## src/rtl/spi_load_slave_rx_pkg.sv

```systemverilog
// Package for the SPI/QPI load-file slave receiver.
// Holds the command codes, the field widths and the frame-decoder state encoding,
// plus a helper that returns the bit length of the field being received in a state.
package spi_load_pkg;

    localparam logic [7:0]  CMD_WR_REG = 8'h01;
    localparam logic [7:0]  CMD_WR_MEM = 8'h02;
    localparam int unsigned CMD_BITS   = 8;
    localparam int unsigned WORD_BITS  = 32;

    typedef enum logic [2:0] {
        ST_IDLE,
        ST_CMD,
        ST_REG,
        ST_ADDR,
        ST_DATA,
        ST_IGNORE
    } state_e;

    // Command and register-value fields are one byte; address and data are one word.
    function automatic logic [5:0] field_bits(state_e s);
        return (s == ST_CMD || s == ST_REG) ? 6'(CMD_BITS) : 6'(WORD_BITS);
    endfunction

endpackage

```

## src/rtl/spi_load_slave_rx_if.sv

```systemverilog
// Memory write request bus produced by the SPI load slave receiver.
//   valid  request valid (held with addr/wdata until ready)
//   ready  request accepted when valid & ready
//   addr   32-bit write byte address
//   wdata  32-bit write data
// Modport master: receiver side. Modport slave: memory side.
interface spi_load_slave_rx_if;

    logic        valid;
    logic        ready;
    logic [31:0] addr;
    logic [31:0] wdata;

    modport master (output valid, output addr, output wdata, input ready);
    modport slave  (input valid, input addr, input wdata, output ready);

endinterface

```

## src/rtl/spi_load_slave_rx_edge_sync.sv

```systemverilog
// Synchronizer and edge detector for the SPI pins.
//   clk, rst_n     system clock, asynchronous active-low reset
//   sck_i, csn_i   raw SPI clock and chip select (async to clk)
//   sdi_i[3:0]     raw data lanes
//   sck_rise_o     1-cycle pulse on a rising edge of synchronized sck
//   csn_o          synchronized chip select level
//   csn_rise_o     1-cycle pulse when synchronized csn goes high
//   csn_fall_o     1-cycle pulse when synchronized csn goes low
//   sdi_o[3:0]     synchronized data lanes, aligned with sck_rise_o
module spi_edge_sync #(
    parameter int unsigned SYNC_STAGES = 2
) (
    input  logic       clk,
    input  logic       rst_n,
    input  logic       sck_i,
    input  logic       csn_i,
    input  logic [3:0] sdi_i,
    output logic       sck_rise_o,
    output logic       csn_o,
    output logic       csn_rise_o,
    output logic       csn_fall_o,
    output logic [3:0] sdi_o
);

    // Bit layout of each stage: {sdi[3:0], csn, sck}. csn idles high.
    localparam logic [5:0] RST_VEC = 6'b00_0010;

    logic [SYNC_STAGES-1:0][5:0] sync_q, sync_d;
    logic [1:0]                  prev_q, prev_d;
    logic [5:0]                  synced;

    always_comb begin
        sync_d = {sync_q[SYNC_STAGES-2:0], {sdi_i, csn_i, sck_i}};
        synced = sync_q[SYNC_STAGES-1];
        prev_d = synced[1:0];
    end

    always_ff @(posedge clk or negedge rst_n) begin
        if (!rst_n) begin
            sync_q <= {SYNC_STAGES{RST_VEC}};
            prev_q <= RST_VEC[1:0];
        end else begin
            sync_q <= sync_d;
            prev_q <= prev_d;
        end
    end

    always_comb begin
        sck_rise_o = synced[0] & ~prev_q[0];
        csn_o      = synced[1];
        csn_rise_o = synced[1] & ~prev_q[1];
        csn_fall_o = ~synced[1] & prev_q[1];
        sdi_o      = synced[5:2];
    end

endmodule

```

## src/rtl/spi_load_slave_rx.sv

```systemverilog
// SPI/QPI slave receiver for load-file frames.
// Decodes cmd 0x01 (write config reg, bit0 = quad enable for later frames) and
// cmd 0x02 (32-bit address followed by a stream of 32-bit data words, one memory
// write per word, address advancing by ADDR_INC). Unknown commands are ignored.
//   clk, rst_n        system clock (>= 4x SCK), asynchronous active-low reset
//   spi_sck_i         SPI clock from master
//   spi_csn_i         chip select, active low
//   spi_sdi0..3_i     data lanes (lane 0 only in single mode; lane 3 is nibble MSB)
//   mem               memory write request bus (master side)
//   qpi_en_o          config reg bit0
//   busy_o            synchronized csn is low
//   frame_abort_o     1-cycle pulse: csn rose with a partial field received
//   overflow_o        sticky: a data word completed while a write was pending
module spi_load_slave_rx
    import spi_load_pkg::*;
#(
    parameter int unsigned SYNC_STAGES = 2,
    parameter int unsigned ADDR_INC    = 4
) (
    input  logic                       clk,
    input  logic                       rst_n,
    input  logic                       spi_sck_i,
    input  logic                       spi_csn_i,
    input  logic                       spi_sdi0_i,
    input  logic                       spi_sdi1_i,
    input  logic                       spi_sdi2_i,
    input  logic                       spi_sdi3_i,
    spi_load_slave_rx_if.master        mem,
    output logic                       qpi_en_o,
    output logic                       busy_o,
    output logic                       frame_abort_o,
    output logic                       overflow_o
);

    logic       sck_rise, csn_s, csn_rise, csn_fall;
    logic [3:0] sdi_s;

    spi_edge_sync #(.SYNC_STAGES(SYNC_STAGES)) u_sync (
        .clk        (clk),
        .rst_n      (rst_n),
        .sck_i      (spi_sck_i),
        .csn_i      (spi_csn_i),
        .sdi_i      ({spi_sdi3_i, spi_sdi2_i, spi_sdi1_i, spi_sdi0_i}),
        .sck_rise_o (sck_rise),
        .csn_o      (csn_s),
        .csn_rise_o (csn_rise),
        .csn_fall_o (csn_fall),
        .sdi_o      (sdi_s)
    );

    state_e      state_q, state_d;
    logic [31:0] shift_q, shift_d;
    logic [5:0]  cnt_q, cnt_d;
    logic        frame_quad_q, frame_quad_d;
    logic        qpi_en_q, qpi_en_d;
    logic [31:0] waddr_q, waddr_d;
    logic        valid_q, valid_d;
    logic [31:0] addr_q, addr_d;
    logic [31:0] wdata_q, wdata_d;
    logic        abort_q, abort_d;
    logic        overflow_q, overflow_d;

    logic        sample;
    logic [31:0] shift_nxt;
    logic [5:0]  cnt_nxt;

    always_comb begin
        state_d      = state_q;
        shift_d      = shift_q;
        cnt_d        = cnt_q;
        frame_quad_d = frame_quad_q;
        qpi_en_d     = qpi_en_q;
        waddr_d      = waddr_q;
        valid_d      = valid_q;
        addr_d       = addr_q;
        wdata_d      = wdata_q;
        abort_d      = 1'b0;
        overflow_d   = overflow_q;

        sample    = sck_rise & ~csn_s;
        shift_nxt = frame_quad_q ? {shift_q[27:0], sdi_s} : {shift_q[30:0], sdi_s[0]};
        cnt_nxt   = cnt_q + (frame_quad_q ? 6'd4 : 6'd1);

        // The pending request is independent of the frame and survives csn rise.
        if (valid_q && mem.ready) begin
            valid_d = 1'b0;
        end

        if (csn_rise) begin
            if (state_q != ST_IDLE && state_q != ST_IGNORE && cnt_q != '0) begin
                abort_d = 1'b1;
            end
            state_d = ST_IDLE;
            cnt_d   = '0;
        end else if (state_q == ST_IDLE) begin
            if (csn_fall) begin
                // Lane width is frozen for the whole frame at its start.
                state_d      = ST_CMD;
                cnt_d        = '0;
                frame_quad_d = qpi_en_q;
            end
        end else if (sample && state_q != ST_IGNORE) begin
            shift_d = shift_nxt;
            if (cnt_nxt == field_bits(state_q)) begin
                cnt_d = '0;
                case (state_q)
                    ST_CMD: begin
                        if (shift_nxt[7:0] == CMD_WR_REG) begin
                            state_d = ST_REG;
                        end else if (shift_nxt[7:0] == CMD_WR_MEM) begin
                            state_d = ST_ADDR;
                        end else begin
                            state_d = ST_IGNORE;
                        end
                    end
                    ST_REG: begin
                        qpi_en_d = shift_nxt[0];
                        state_d  = ST_IGNORE;
                    end
                    ST_ADDR: begin
                        waddr_d = shift_nxt;
                        state_d = ST_DATA;
                    end
                    ST_DATA: begin
                        if (valid_q) begin
                            overflow_d = 1'b1;
                        end else begin
                            valid_d = 1'b1;
                            addr_d  = waddr_q;
                            wdata_d = shift_nxt;
                        end
                        // Address advances even for a dropped word.
                        waddr_d = waddr_q + 32'(ADDR_INC);
                    end
                    default: ;
                endcase
            end else begin
                cnt_d = cnt_nxt;
            end
        end
    end

    always_ff @(posedge clk or negedge rst_n) begin
        if (!rst_n) begin
            state_q      <= ST_IDLE;
            shift_q      <= '0;
            cnt_q        <= '0;
            frame_quad_q <= 1'b0;
            qpi_en_q     <= 1'b0;
            waddr_q      <= '0;
            valid_q      <= 1'b0;
            addr_q       <= '0;
            wdata_q      <= '0;
            abort_q      <= 1'b0;
            overflow_q   <= 1'b0;
        end else begin
            state_q      <= state_d;
            shift_q      <= shift_d;
            cnt_q        <= cnt_d;
            frame_quad_q <= frame_quad_d;
            qpi_en_q     <= qpi_en_d;
            waddr_q      <= waddr_d;
            valid_q      <= valid_d;
            addr_q       <= addr_d;
            wdata_q      <= wdata_d;
            abort_q      <= abort_d;
            overflow_q   <= overflow_d;
        end
    end

    assign mem.valid     = valid_q;
    assign mem.addr      = addr_q;
    assign mem.wdata     = wdata_q;
    assign qpi_en_o      = qpi_en_q;
    assign busy_o        = ~csn_s;
    assign frame_abort_o = abort_q;
    assign overflow_o    = overflow_q;

endmodule
```

## src/flat_wrapper.sv

```systemverilog
// flat-port wrapper written by rule: the top's interface ports become plain ports
module spi_load_slave_rx_flat import spi_load_pkg::*;
#(
    parameter int unsigned SYNC_STAGES = 2,
    parameter int unsigned ADDR_INC    = 4
)
  (clk, rst_n, spi_sck_i, spi_csn_i, spi_sdi0_i, spi_sdi1_i, spi_sdi2_i, spi_sdi3_i, qpi_en_o, busy_o, frame_abort_o, overflow_o, mem_valid, mem_addr, mem_wdata, mem_ready);
  spi_load_slave_rx_if mem_i ();
  input  logic clk;
  input  logic rst_n;
  input  logic spi_sck_i;
  input  logic spi_csn_i;
  input  logic spi_sdi0_i;
  input  logic spi_sdi1_i;
  input  logic spi_sdi2_i;
  input  logic spi_sdi3_i;
  output logic qpi_en_o;
  output logic busy_o;
  output logic frame_abort_o;
  output logic overflow_o;
  output wire logic [$bits(mem_i.valid)-1:0] mem_valid;
  output wire logic [$bits(mem_i.addr)-1:0] mem_addr;
  output wire logic [$bits(mem_i.wdata)-1:0] mem_wdata;
  input wire logic [$bits(mem_i.ready)-1:0] mem_ready;
  assign mem_valid = mem_i.valid;
  assign mem_addr = mem_i.addr;
  assign mem_wdata = mem_i.wdata;
  assign mem_i.ready = mem_ready;
  spi_load_slave_rx #(.SYNC_STAGES(SYNC_STAGES), .ADDR_INC(ADDR_INC)) u_core (.clk(clk), .rst_n(rst_n), .spi_sck_i(spi_sck_i), .spi_csn_i(spi_csn_i), .spi_sdi0_i(spi_sdi0_i), .spi_sdi1_i(spi_sdi1_i), .spi_sdi2_i(spi_sdi2_i), .spi_sdi3_i(spi_sdi3_i), .mem(mem_i), .qpi_en_o(qpi_en_o), .busy_o(busy_o), .frame_abort_o(frame_abort_o), .overflow_o(overflow_o));
endmodule
```

## config.mk

```make
export PLATFORM = ihp-sg13g2
export DESIGN_NAME = spi_load_slave_rx_flat
export DESIGN_NICKNAME = d
export VERILOG_FILES = /design/src/rtl/spi_load_slave_rx_pkg.sv /design/src/rtl/spi_load_slave_rx_if.sv /design/src/rtl/spi_load_slave_rx_edge_sync.sv /design/src/rtl/spi_load_slave_rx.sv /design/src/flat_wrapper.sv
export SDC_FILE = /design/constraint.sdc
export NUM_CORES = 1
export LEC_CHECK = 0
export BUFFER_PORTS_ARGS = -buffer_cell sg13g2_buf_2
export CAP_MARGIN = 0
export CORE_MARGIN = 25
export CORE_UTILIZATION = 27
export CTS_CLUSTER_SIZE = 6
export DETAILED_ROUTE_END_ITERATION = 8
export SLEW_MARGIN = 40
export SYNTH_ARGS = -nofsm -noshare
export SYNTH_HDL_FRONTEND = slang
export SYNTH_SLANG_ARGS = --single-unit
```

## constraint.sdc

```tcl
create_clock -name clk -period 1.4 [get_ports clk]
set_input_delay 0 -clock clk [delete_from_list [all_inputs] [get_ports clk]]
set_output_delay 0 -clock clk [all_outputs]
set_load 0.03 [all_outputs]
```

Yosys cells after proc, flatten, opt, wreduce, memory -nomap -nowiden
Cells that the tools add are included.
{"block": "op_classes", "n_addsub": 2, "eq_ne": 9, "muxes": 26, "n_bitwise": 10, "reduce_logical": 20}
{"cell": "case mux 32 bit (2 select lines)", "count": 1}
{"cell": "two-way mux 6 bit", "count": 6}
{"cell": "adder 32 x 3 -> 32 bit (second input constant)", "count": 1}
{"cell": "two-way mux 32 bit", "count": 1}
{"cell": "two-way mux 3 bit", "count": 8}
{"cell": "AND reduction 6 bit", "count": 2}
{"cell": "AND reduction 5 bit", "count": 2}
{"cell": "two-way mux 1 bit", "count": 9}
{"cell": "case mux 3 bit (3 select lines)", "count": 1}
{"cell": "nonzero test 3 bit", "count": 3}
{"cell": "equality test 8 x 1 -> 1 bit (second input constant)", "count": 1}
{"cell": "equality test 8 x 2 -> 1 bit (second input constant)", "count": 1}
{"cell": "adder 6 bit", "count": 1}
{"cell": "equality test 3 x 2 -> 1 bit (second input constant)", "count": 2}
{"cell": "equality test 6 bit", "count": 1}
{"cell": "NOT 1 bit", "count": 6}
{"cell": "AND reduction 3 bit", "count": 2}
{"cell": "nonzero test 6 bit", "count": 1}
{"cell": "nonzero test 5 bit", "count": 1}
{"cell": "bitwise AND 1 bit", "count": 4}
{"cell": "logical AND 1 bit", "count": 4}
{"cell": "AND reduction 4 bit", "count": 1}
{"cell": "equality test 3 x 1 -> 1 bit (second input constant)", "count": 1}
{"cell": "equality test 3 bit (second input constant)", "count": 1}
{"cell": "other kinds (6)", "count": 6}
{"block": "word_totals", "regBits": 155, "output_inout_bits": 69, "wordCells": 81}

Depth between registers and ports, before layout
Gate-level depths: netlist of run 1.
{"block": "depth", "word_depth": 9, "depth_mapped": 11, "ltp_nobuf": 6}

Hierarchy
Synthesis of run 1 repeated with hierarchy kept, for this count alone.
{"block": "hier_totals", "hier_cells": 765, "area_unflattened_um2": 13536.0}
{"module": "spi_load_slave_rx", "n_inst": 1, "cells_per_inst": 742, "area_each_um2": 12775.8, "seq_area_each_um2": 6907.4}
{"module": "spi_edge_sync", "n_inst": 1, "cells_per_inst": 23, "area_each_um2": 760.2, "seq_area_each_um2": 685.8}

Least setup slack after synthesis of run 1
Ideal clock, no wire load.
{"block": "synth_timing", "path_kind": "reg2reg", "from": "register u_core.cnt_q[0]", "to": "register u_core.addr_q[10] (netlist: u_core.mem.addr[10])", "arrival_time_ns": 1.318, "slack_ns": -0.038, "path_stages_with_launch": 12, "path_buffers": 5, "cell_sequence": "dfrbpq_1 > buf_4 > a21o_1 > and2_1 > buf_4 > mux2_1 > a21oi_2 > nand4_1 > buf_2 > buf_16 > buf_16 > mux2_1"}
{"block": "synth_between", "elab_chain_len": 3}
{"element": "start, declared", "line_no": "spi_load_slave_rx.sv:53", "rtl": "logic [5:0] cnt_q, cnt_d;"}
{"element": "start signal, assigned", "line_no": "spi_load_slave_rx.sv:159", "rtl": "cnt_q <= cnt_d;"}
{"element": "adder 6 bit", "line_no": "spi_load_slave_rx.sv:82", "rtl": "cnt_nxt = cnt_q + (frame_quad_q ? 6'd4 : 6'd1);"}
{"element": "equality test 6 bit", "line_no": "spi_load_slave_rx.sv:104", "rtl": "if (cnt_nxt == field_bits(state_q)) begin"}
{"element": "AND reduction 6 bit (no source line)"}
{"element": "end signal, assigned", "line_no": "spi_load_slave_rx.sv:164", "rtl": "addr_q <= addr_d;"}
{"element": "end, declared", "line_no": "spi_load_slave_rx.sv:58", "rtl": "logic [31:0] addr_q, addr_d;"}
No other way between the ends.
A chain may end at the register's enable or synchronous reset.

Worst setup path in the final report of run 1
{"block": "layout_timing", "from": "register u_core.frame_quad_q", "to": "register u_core.state_q[0]"}
{"block": "layout_between", "elab_chain_len": 8}
{"element": "start, declared", "line_no": "spi_load_slave_rx.sv:54", "rtl": "logic frame_quad_q, frame_quad_d;"}
{"element": "start signal, assigned", "line_no": "spi_load_slave_rx.sv:160", "rtl": "frame_quad_q <= frame_quad_d;"}
{"element": "branches (longest 8 deep; another with adder 6 bit)"}
{"element": "end signal, assigned", "line_no": "spi_load_slave_rx.sv:157", "rtl": "state_q <= state_d;"}
{"element": "end, declared", "line_no": "spi_load_slave_rx.sv:51", "rtl": "state_e state_q, state_d;"}
Several ways; the timed one is not identified. The select of a mux whose other input is x is not followed.

==> impl_results.md, run 1 <==
* RSZ-0062 raised after global routing: true
* Failing checks: max-fanout violations, negative setup slack
* Power Total at approximately 12 mW
* DRT Pass-1 Iters at 4
* Crit end category: register
* YS warnings at 1
* Fin. max-slew vios at 0
* Row count at between 50 and 60
* Iter 0 DRT Violations at ~290
* Port bufs at 77
* Worst path slowest cell: a221oi_1
* Via density per instance at 6.22
* Cell Chain, Critical Path: a21o_1 > buf_1 > a22oi_1 > a22oi_1 > buf_1 > a21o_2 > a221oi_1 > mux2_1
* CTS Buf Count at slightly below 50
* Status: finished with violations
* Most frequent cells in the layout: dfrbpq_1 (153), buf_1 (117), mux2_1 (109), buf_2 (106), o21ai_1 (69)
* Core area at between 40000 and 50000 um2
* Cell area after technology mapping at approximately 14000 um2
* Fin. Hold Viols at 0
* Setup ws final at -0.0374 ns
* Initial Utilization at a little over a quarter
* Pre-CTS WS at -0.117 ns
* Syn Inst Count at slightly below 700
* Relative slew margins at around 91%
* # DRC at 0
* Post-route cell area at 17300 um2
* Mapped Avg Cell Area at between 15 and 20 um2
* Maximum VDD drop at 8.76 mV
* Req. time, crit path at about 1.7 ns
* Share of cells above drive strength 1 at 21.1%
* Detailed Route WL at ~28000 um
* Ys flop type: dfrbpq_1
* Die ar. at roughly 75000 um2
* Commonest non-fill, non-tap cell in the layout: dfrbpq_1
* CP max stage delay at between 0.2 and 0.25 ns
* Clock-pin slew of the registers on the worst-case setup and hold paths at roughly 0.03 ns
* Die H at between 200 and 300 um
* Final Critical Period at 1.44 ns
* Max-cap violations at 0
* First-pass GRT wire length at about 43000 um
* Worst-Margin Slew at ~0.23 ns
* Area grow syn2layout at 26.5%
* Final setup violation count at 19
* Die width at 275 um
* Via count at 5935
* Initial antenna violation count at 0
* Post-DP Area at 15000 um2
* Detail Route Antenna Nets at 0
* PD cells at between 600 and 700 nW/um2
* Placer Congestion at around 0.48
* Maximum clock frequency at 696 MHz
* #FFs+latches synth at about 160
* Fin Clk Skew at approximately 0.019 ns
* Fin util at between 30% and 40%
* CTS tree: built
* Io pins at 78
* Clock Sink Count at about 160
* Crit Path Max Fanout at 4
* Post-synthesis sequential area ratio at ~56%
* Wire length per cell at 29.8 um
* DP HPWL at around 22000 um
* Number of H-tree levels at 5
* Fin nets at 960
* Cell variety after synth at 33
* WS Path Type: reg -> reg
* Worst hold path type: in -> async
* Period Utilization, post-route at 103%
* Arr. time, crit path at about 1.7 ns
* Clock Tree Root: buf_8
* Max-fanout violation count at 1
* Vias in the first global route at roughly 6200
* Leak Pwr at approximately 2200 nW
* Syn_nets at roughly 700
* N_taps at 0
* Worst-skew pair later-pin latency at roughly 0.38 ns
* GRT Resource Usage Total at 4.90%
* Critical Path Start Type: register
* Pin count of the biggest net entering global routing at 17
* Final global-route overflow total at 0
* N_diodes at 0
* Maximum clock path buffer count at 3
==> power breakdown <==
| part | internal [mW] | switching (mW) | total, mW |
|---|---|---|---|
| registers | 6.18 | 0.0629 | 6.24 |
| logic | 0.370 | 0.452 | 0.822 |
| clock network | 3.40 | 1.49 | 4.89 |
==> cells by family (layout without fill, tap and decap cells) <==
kind of cell    count (synthesis)  count (layout)  share of synthesized area, %
simple gates                  193             193                          12.6
flops                         155             155                          55.7
compound gates                134             134                          9.52
mux                           109             109                          14.5
buf+inv                        98             358                          7.16
xor+xnor                        5               5                         0.532
==> per-stage QoR <==
stage / TNS (ns) / hold WS (ns) / instances
finish: -0.124 / 0.0796 / 954
global route: -4.42 / 0.0577 / 954
CTS: -0.00385 / 0.0565 / 941
detailed placement: -3.14 / 0.0912 / 876
global placement: -1.94 / 0.0923 / 876
floorplan: -0.0453 / 0.0322 / 694
==> state kept, by name, indices dropped and copies added, names as in the netlist <==
register / cells
u_core.overflow_o: 1
u_core.mem.valid: 1
u_core.cnt_q: 6
u_core.frame_abort_o: 1
u_core.frame_quad_q: 1
u_core.u_sync.sync_d: 6
u_core.mem.addr: 32
u_core.waddr_q: 32
u_core.state_q: 3
u_core.u_sync.prev_q: 2
u_core.qpi_en_o: 1
u_core.mem.wdata: 32
u_core.shift_q: 31
u_core.u_sync.synced: 6
==> layout make-up <==
type	instances	area, um2
clock buffer	49	1500
clock inverter	5	27.2
fill	3142	32700
inverter	44	240
multi-input combinational	441	5120
sequential	155	7600
timing repair buffer	260	2770
==> worst paths after layout <==
check                                         from                       to  slack [ns]  cells after the start
setup / recovery               u_core.frame_quad_q        u_core.state_q[0]       -0.04                      8
hold / removal                               rst_n       u_core.mem.addr[0]        0.08                      2
setup reg to reg               u_core.frame_quad_q        u_core.state_q[0]       -0.04                      8
hold reg to reg            u_core.u_sync.sync_d[8]  u_core.u_sync.synced[2]        0.19                      0
max in group asynchronous                    rst_n         u_core.mem.valid        0.93                      3
min in group clk                        spi_sdi0_i  u_core.u_sync.sync_d[8]        0.09                      2
==> cells in the mapped netlist, types with 3 or more instances <==
master    count  area share [%]
dfrbpq_1    155              56
buf_4         6            0.64
nand3_1      40             2.7
inv_1        44             1.8
a21oi_1      32             2.1
nand2b_1      8            0.53
mux2_1      109              14
buf_2        13            0.86
buf_16        6             2.0
nand3b_1      4            0.37
nand4_1      15             1.2
xor2_1        3            0.32
buf_8         3            0.52
nor2b_1       4            0.27
buf_1        26             1.4
and3_1        4            0.37
nor4_1        4            0.32
nor2_1       19             1.0
nor3_1       12            0.80
a22oi_1      23             1.8
a21o_1        7            0.65
or2_1         8            0.53
nand2_1      50             2.7
and2_1       17             1.1
o21ai_1      69             4.6
==> critical path: cells and delay by family (launching register included) <==
kind            cells  cell delay (ns)
flops               1             0.18
buf+inv             2             0.18
compound gates      5             0.75
mux                 1             0.21
==> per-layer routing <==
layer   GRT usage (%)  up-vias  part of all wire (%)  wire length, um
Metal5              0        -                     0                0
Metal4         0.0337        0                   2.2              638
Metal3           8.17      131                    46            13100
Metal2           11.7     2735                    52            14700
Metal1              -     3069                     -                -
==> what timing repair did <==
action,CTS,global route
setup endpoints to repair,71,104
setup buffers,4,14
hold endpoints to repair,7,0
hold buffers,7,0
cloned,0,0
pin swaps,6,9
gates resized for setup,15,42
Note: power is estimated with default switching activity, not from simulation.
==> run 2: changes to the inputs <==
--- a/config.mk
+++ b/config.mk
@@ -11,6 +11,7 @@
 export CORE_UTILIZATION = 27
 export CTS_CLUSTER_SIZE = 6
 export DETAILED_ROUTE_END_ITERATION = 8
+export RECOVER_POWER = 50
 export SLEW_MARGIN = 40
 export SYNTH_ARGS = -nofsm -noshare
 export SYNTH_HDL_FRONTEND = slang
==> run 2 against run 1 <==
Compared with the run above:
- the flow still finishes with violations (max-fanout violations, negative setup slack)
- largest power group unchanged
- clock skew down 0.0016 ns
- final cell count unchanged
- global-route usage unchanged
- critical path type unchanged
- power about the same
- highest routed layer is now Metal5
==> impl_results.md, run 2 (same netlist as run 1, synthesis figures left out) <==
* Final global-route overflow total at 0 (unchanged)
* Crit end category: register
* Metal4 wire len at 685 um (+7.4%)
* Detailed Route WL at 28400 um (-0.11%)
* Pin count of the biggest net entering global routing at 17 (unchanged)
* Final std cells w/o fill at 954 (unchanged)
* Critical R2R Capture: u_core.state_q[0]
* Worst-Margin Slew at 0.300 ns (+0.0677 ns)
* CP Capture Point: u_core.state_q[0]
* Commonest non-fill, non-tap cell in the layout: dfrbpq_1
* Fin. max-slew vios at 0 (unchanged)
* N_diodes at 0 (unchanged)
* Max-fanout violation count at 1 (unchanged)
* # fillers at 3144 (+0.064%)
* Setup ws final at -0.0332 ns (+0.00425 ns)
* Number of H-tree levels at 5 (unchanged)
* Post-route cell area at 17200 um2 (about the same)
* Most frequent cells in the layout: dfrbpq_1 (153), buf_1 (122), mux2_1 (109), buf_2 (102), o21ai_1 (69)
* Initial Utilization at 27.3% (unchanged)
* Critical Path Start: u_core.cnt_q[1]
* Internal power at 9.94 mW (about the same)
* Fin Clk Skew at 0.0170 ns (-0.00163 ns)
* Row count at 59 (unchanged)
* PD cells at 693 nW/um2 (about the same)
* Maximum VDD drop at 8.78 mV (+0.24%)
* Crit Path Max Fanout at 4 (unchanged)
* Worst-skew pair later-pin latency at 0.38 ns (about the same)
* Clock Sink Count at 155 (unchanged)
* Placer Congestion at 0.475 (unchanged)
* Relative slew margins at 88.0% (-2.7 points)
* DP HPWL at 21900 um (unchanged)
* Fin. Hold Viols at 0 (unchanged)
* WL Metal3 at 13000 um (-0.50%)
* Fin nets at 960 (unchanged)
* Flop pwr share at 52.2% (about the same)
* Maximum clock path buffer count at 3 (unchanged)
* Sw Pwr at 2.01 mW (about the same)
* Maximum clock frequency at 698 MHz (+0.30%)
* Status: finished with violations
* Die ar. at 75500 um2 (unchanged)
* Worst hold path type: in -> reg
* Wire length per cell at 29.8 um (-0.11%)
* Sw Ratio at 16.8% (about the same)
* N_taps at 0 (unchanged)
* Via count at 5947 (+0.20%)
* Vias in the first global route at 6233 (unchanged)
* Die H at 275 um (unchanged)
* Period Utilization, post-route at 102% (-0.30 points)
* R2r startpoint: u_core.cnt_q[1]
* Die width at 275 um (unchanged)
* Failing checks: max-fanout violations, negative setup slack
* Worst-case reg-to-reg path depth at 8 (unchanged)
* Critical Path Start Type: register
* Final Critical Period at 1.43 ns (-0.00425 ns)
* Cell total after placement at 876 (unchanged)
* Fin util at 34.5% (about the same)
* WS Path Type: reg -> reg
* Initial antenna violation count at 0 (unchanged)
* Clock Tree Root: buf_8
* Post-DP Area at 15000 um2 (unchanged)
* GRT Resource Usage Total at 4.90% (unchanged)
* Area grow syn2layout at 26.4% (about the same)
* DRT Metal2 WL at 14600 um (-0.45%)
* Via density per instance at 6.23 (+0.20%)
* # DRC at 0 (unchanged)
* Arr. time, crit path at 1.68 ns (about the same)
* Leak Pwr at 2170 nW (about the same)
* Detail Route Antenna Nets at 0 (unchanged)
* Final setup violation count at 24 (+5)
* RSZ-0062 raised after global routing: true
* Port bufs at 77 (unchanged)
* Max-cap violations at 0 (unchanged)
* Logic gate share of total power at 6.9% (about the same)
* Core area at 50000 um2 (unchanged)
* Share of cells above drive strength 1 at 20.5% (-0.52 points)
* Reg2Reg Setup Slack at -0.03 ns (about the same)
* Io pins at 78 (unchanged)
* CTS tree: built
* Final hold slack at 0.0915 ns (+0.0119 ns)
* Clock-pin slew of the registers on the worst-case setup and hold paths at 0.03 ns (about the same)
* Iter 0 DRT Violations at 289 (+0.35%)
* Clock Power Share at 40.9% (about the same)
* First-pass GRT wire length at 43000 um (unchanged)
* DRT Pass-1 Iters at 4 (unchanged)
* CTS Buf Count at 49 (unchanged)
* Req. time, crit path at 1.65 ns (about the same)
run 2: worst min path at each step:
stage	slack (ns)	cells after the start	startpoint	end
floorplan	0.03	0	spi_sdi2_i	u_core.u_sync.sync_d[10]
global placement	0.09	1	spi_sdi2_i	u_core.u_sync.sync_d[10]
detailed placement	0.09	1	spi_sdi3_i	u_core.u_sync.sync_d[11]
CTS	0.06	2	spi_sck_i	u_core.u_sync.sync_d[6]
global route	0.06	2	spi_sdi0_i	u_core.u_sync.sync_d[8]
finish	0.09	2	spi_sdi0_i	u_core.u_sync.sync_d[8]
run 2: what timing repair did:
item                                    in CTS  in global routing
endpoints found under the setup margin      71                104
hold endpoints to repair                     7                  0
setup buffers                                4                 14
pin swaps                                    6                  9
hold buffers                                 7                  0
resized for setup                           15                 42
run 2: critical path, cell delays in order, from the launching register on:
cell,delay (ns)
dfrbpq_1,0.18
a21o_1,0.13
buf_1,0.09
a22oi_1,0.10
a22oi_1,0.13
buf_1,0.09
a21o_2,0.17
a221oi_1,0.22
mux2_1,0.21
run 2: through the flow:
| stage | setup TNS, ns | worst slack (ns) | power, mW |
|---|---|---|---|
| floorplan | -0.0453 | -0.00255 | 6.76 |
| global placement | -1.94 | -0.111 | 7.04 |
| detailed placement | -3.14 | -0.117 | 7.04 |
| CTS | -0.00385 | -0.00169 | 12.0 |
| global route | -4.42 | -0.0916 | 12.3 |
| finish | -0.150 | -0.0332 | 12.0 |
run 2: final cells by class:
class,count,area (um2),share of cell area (%)
multi-input combinational,441,5120,29.7
clock inverter,5,27.2,0.158
inverter,44,240,1.39
timing repair buffer,260,2750,16.0
sequential,155,7600,44.1
clock buffer,49,1500,8.73
run 2: power groups by stage:
stage | clock [mW] | combinational (mW) | sequential (mW)
after CTS | 4.93 | 0.780 | 6.24
after floorplan | 0 | 0.482 | 6.28
final | 4.89 | 0.822 | 6.24
after global routing | 5.15 | 0.891 | 6.25
after detailed placement | 0 | 0.756 | 6.29
after global placement | 0 | 0.752 | 6.29
run 2: metal layers:
layer | up-vias | GRT usage, % | part of all wire, %
Metal1 | 3068 | - | -
Metal2 | 2740 | 11.7 | 51
Metal3 | 137 | 8.17 | 46
Metal4 | 2 | 0.0337 | 2.4
Metal5 | - | 0 | 0.19
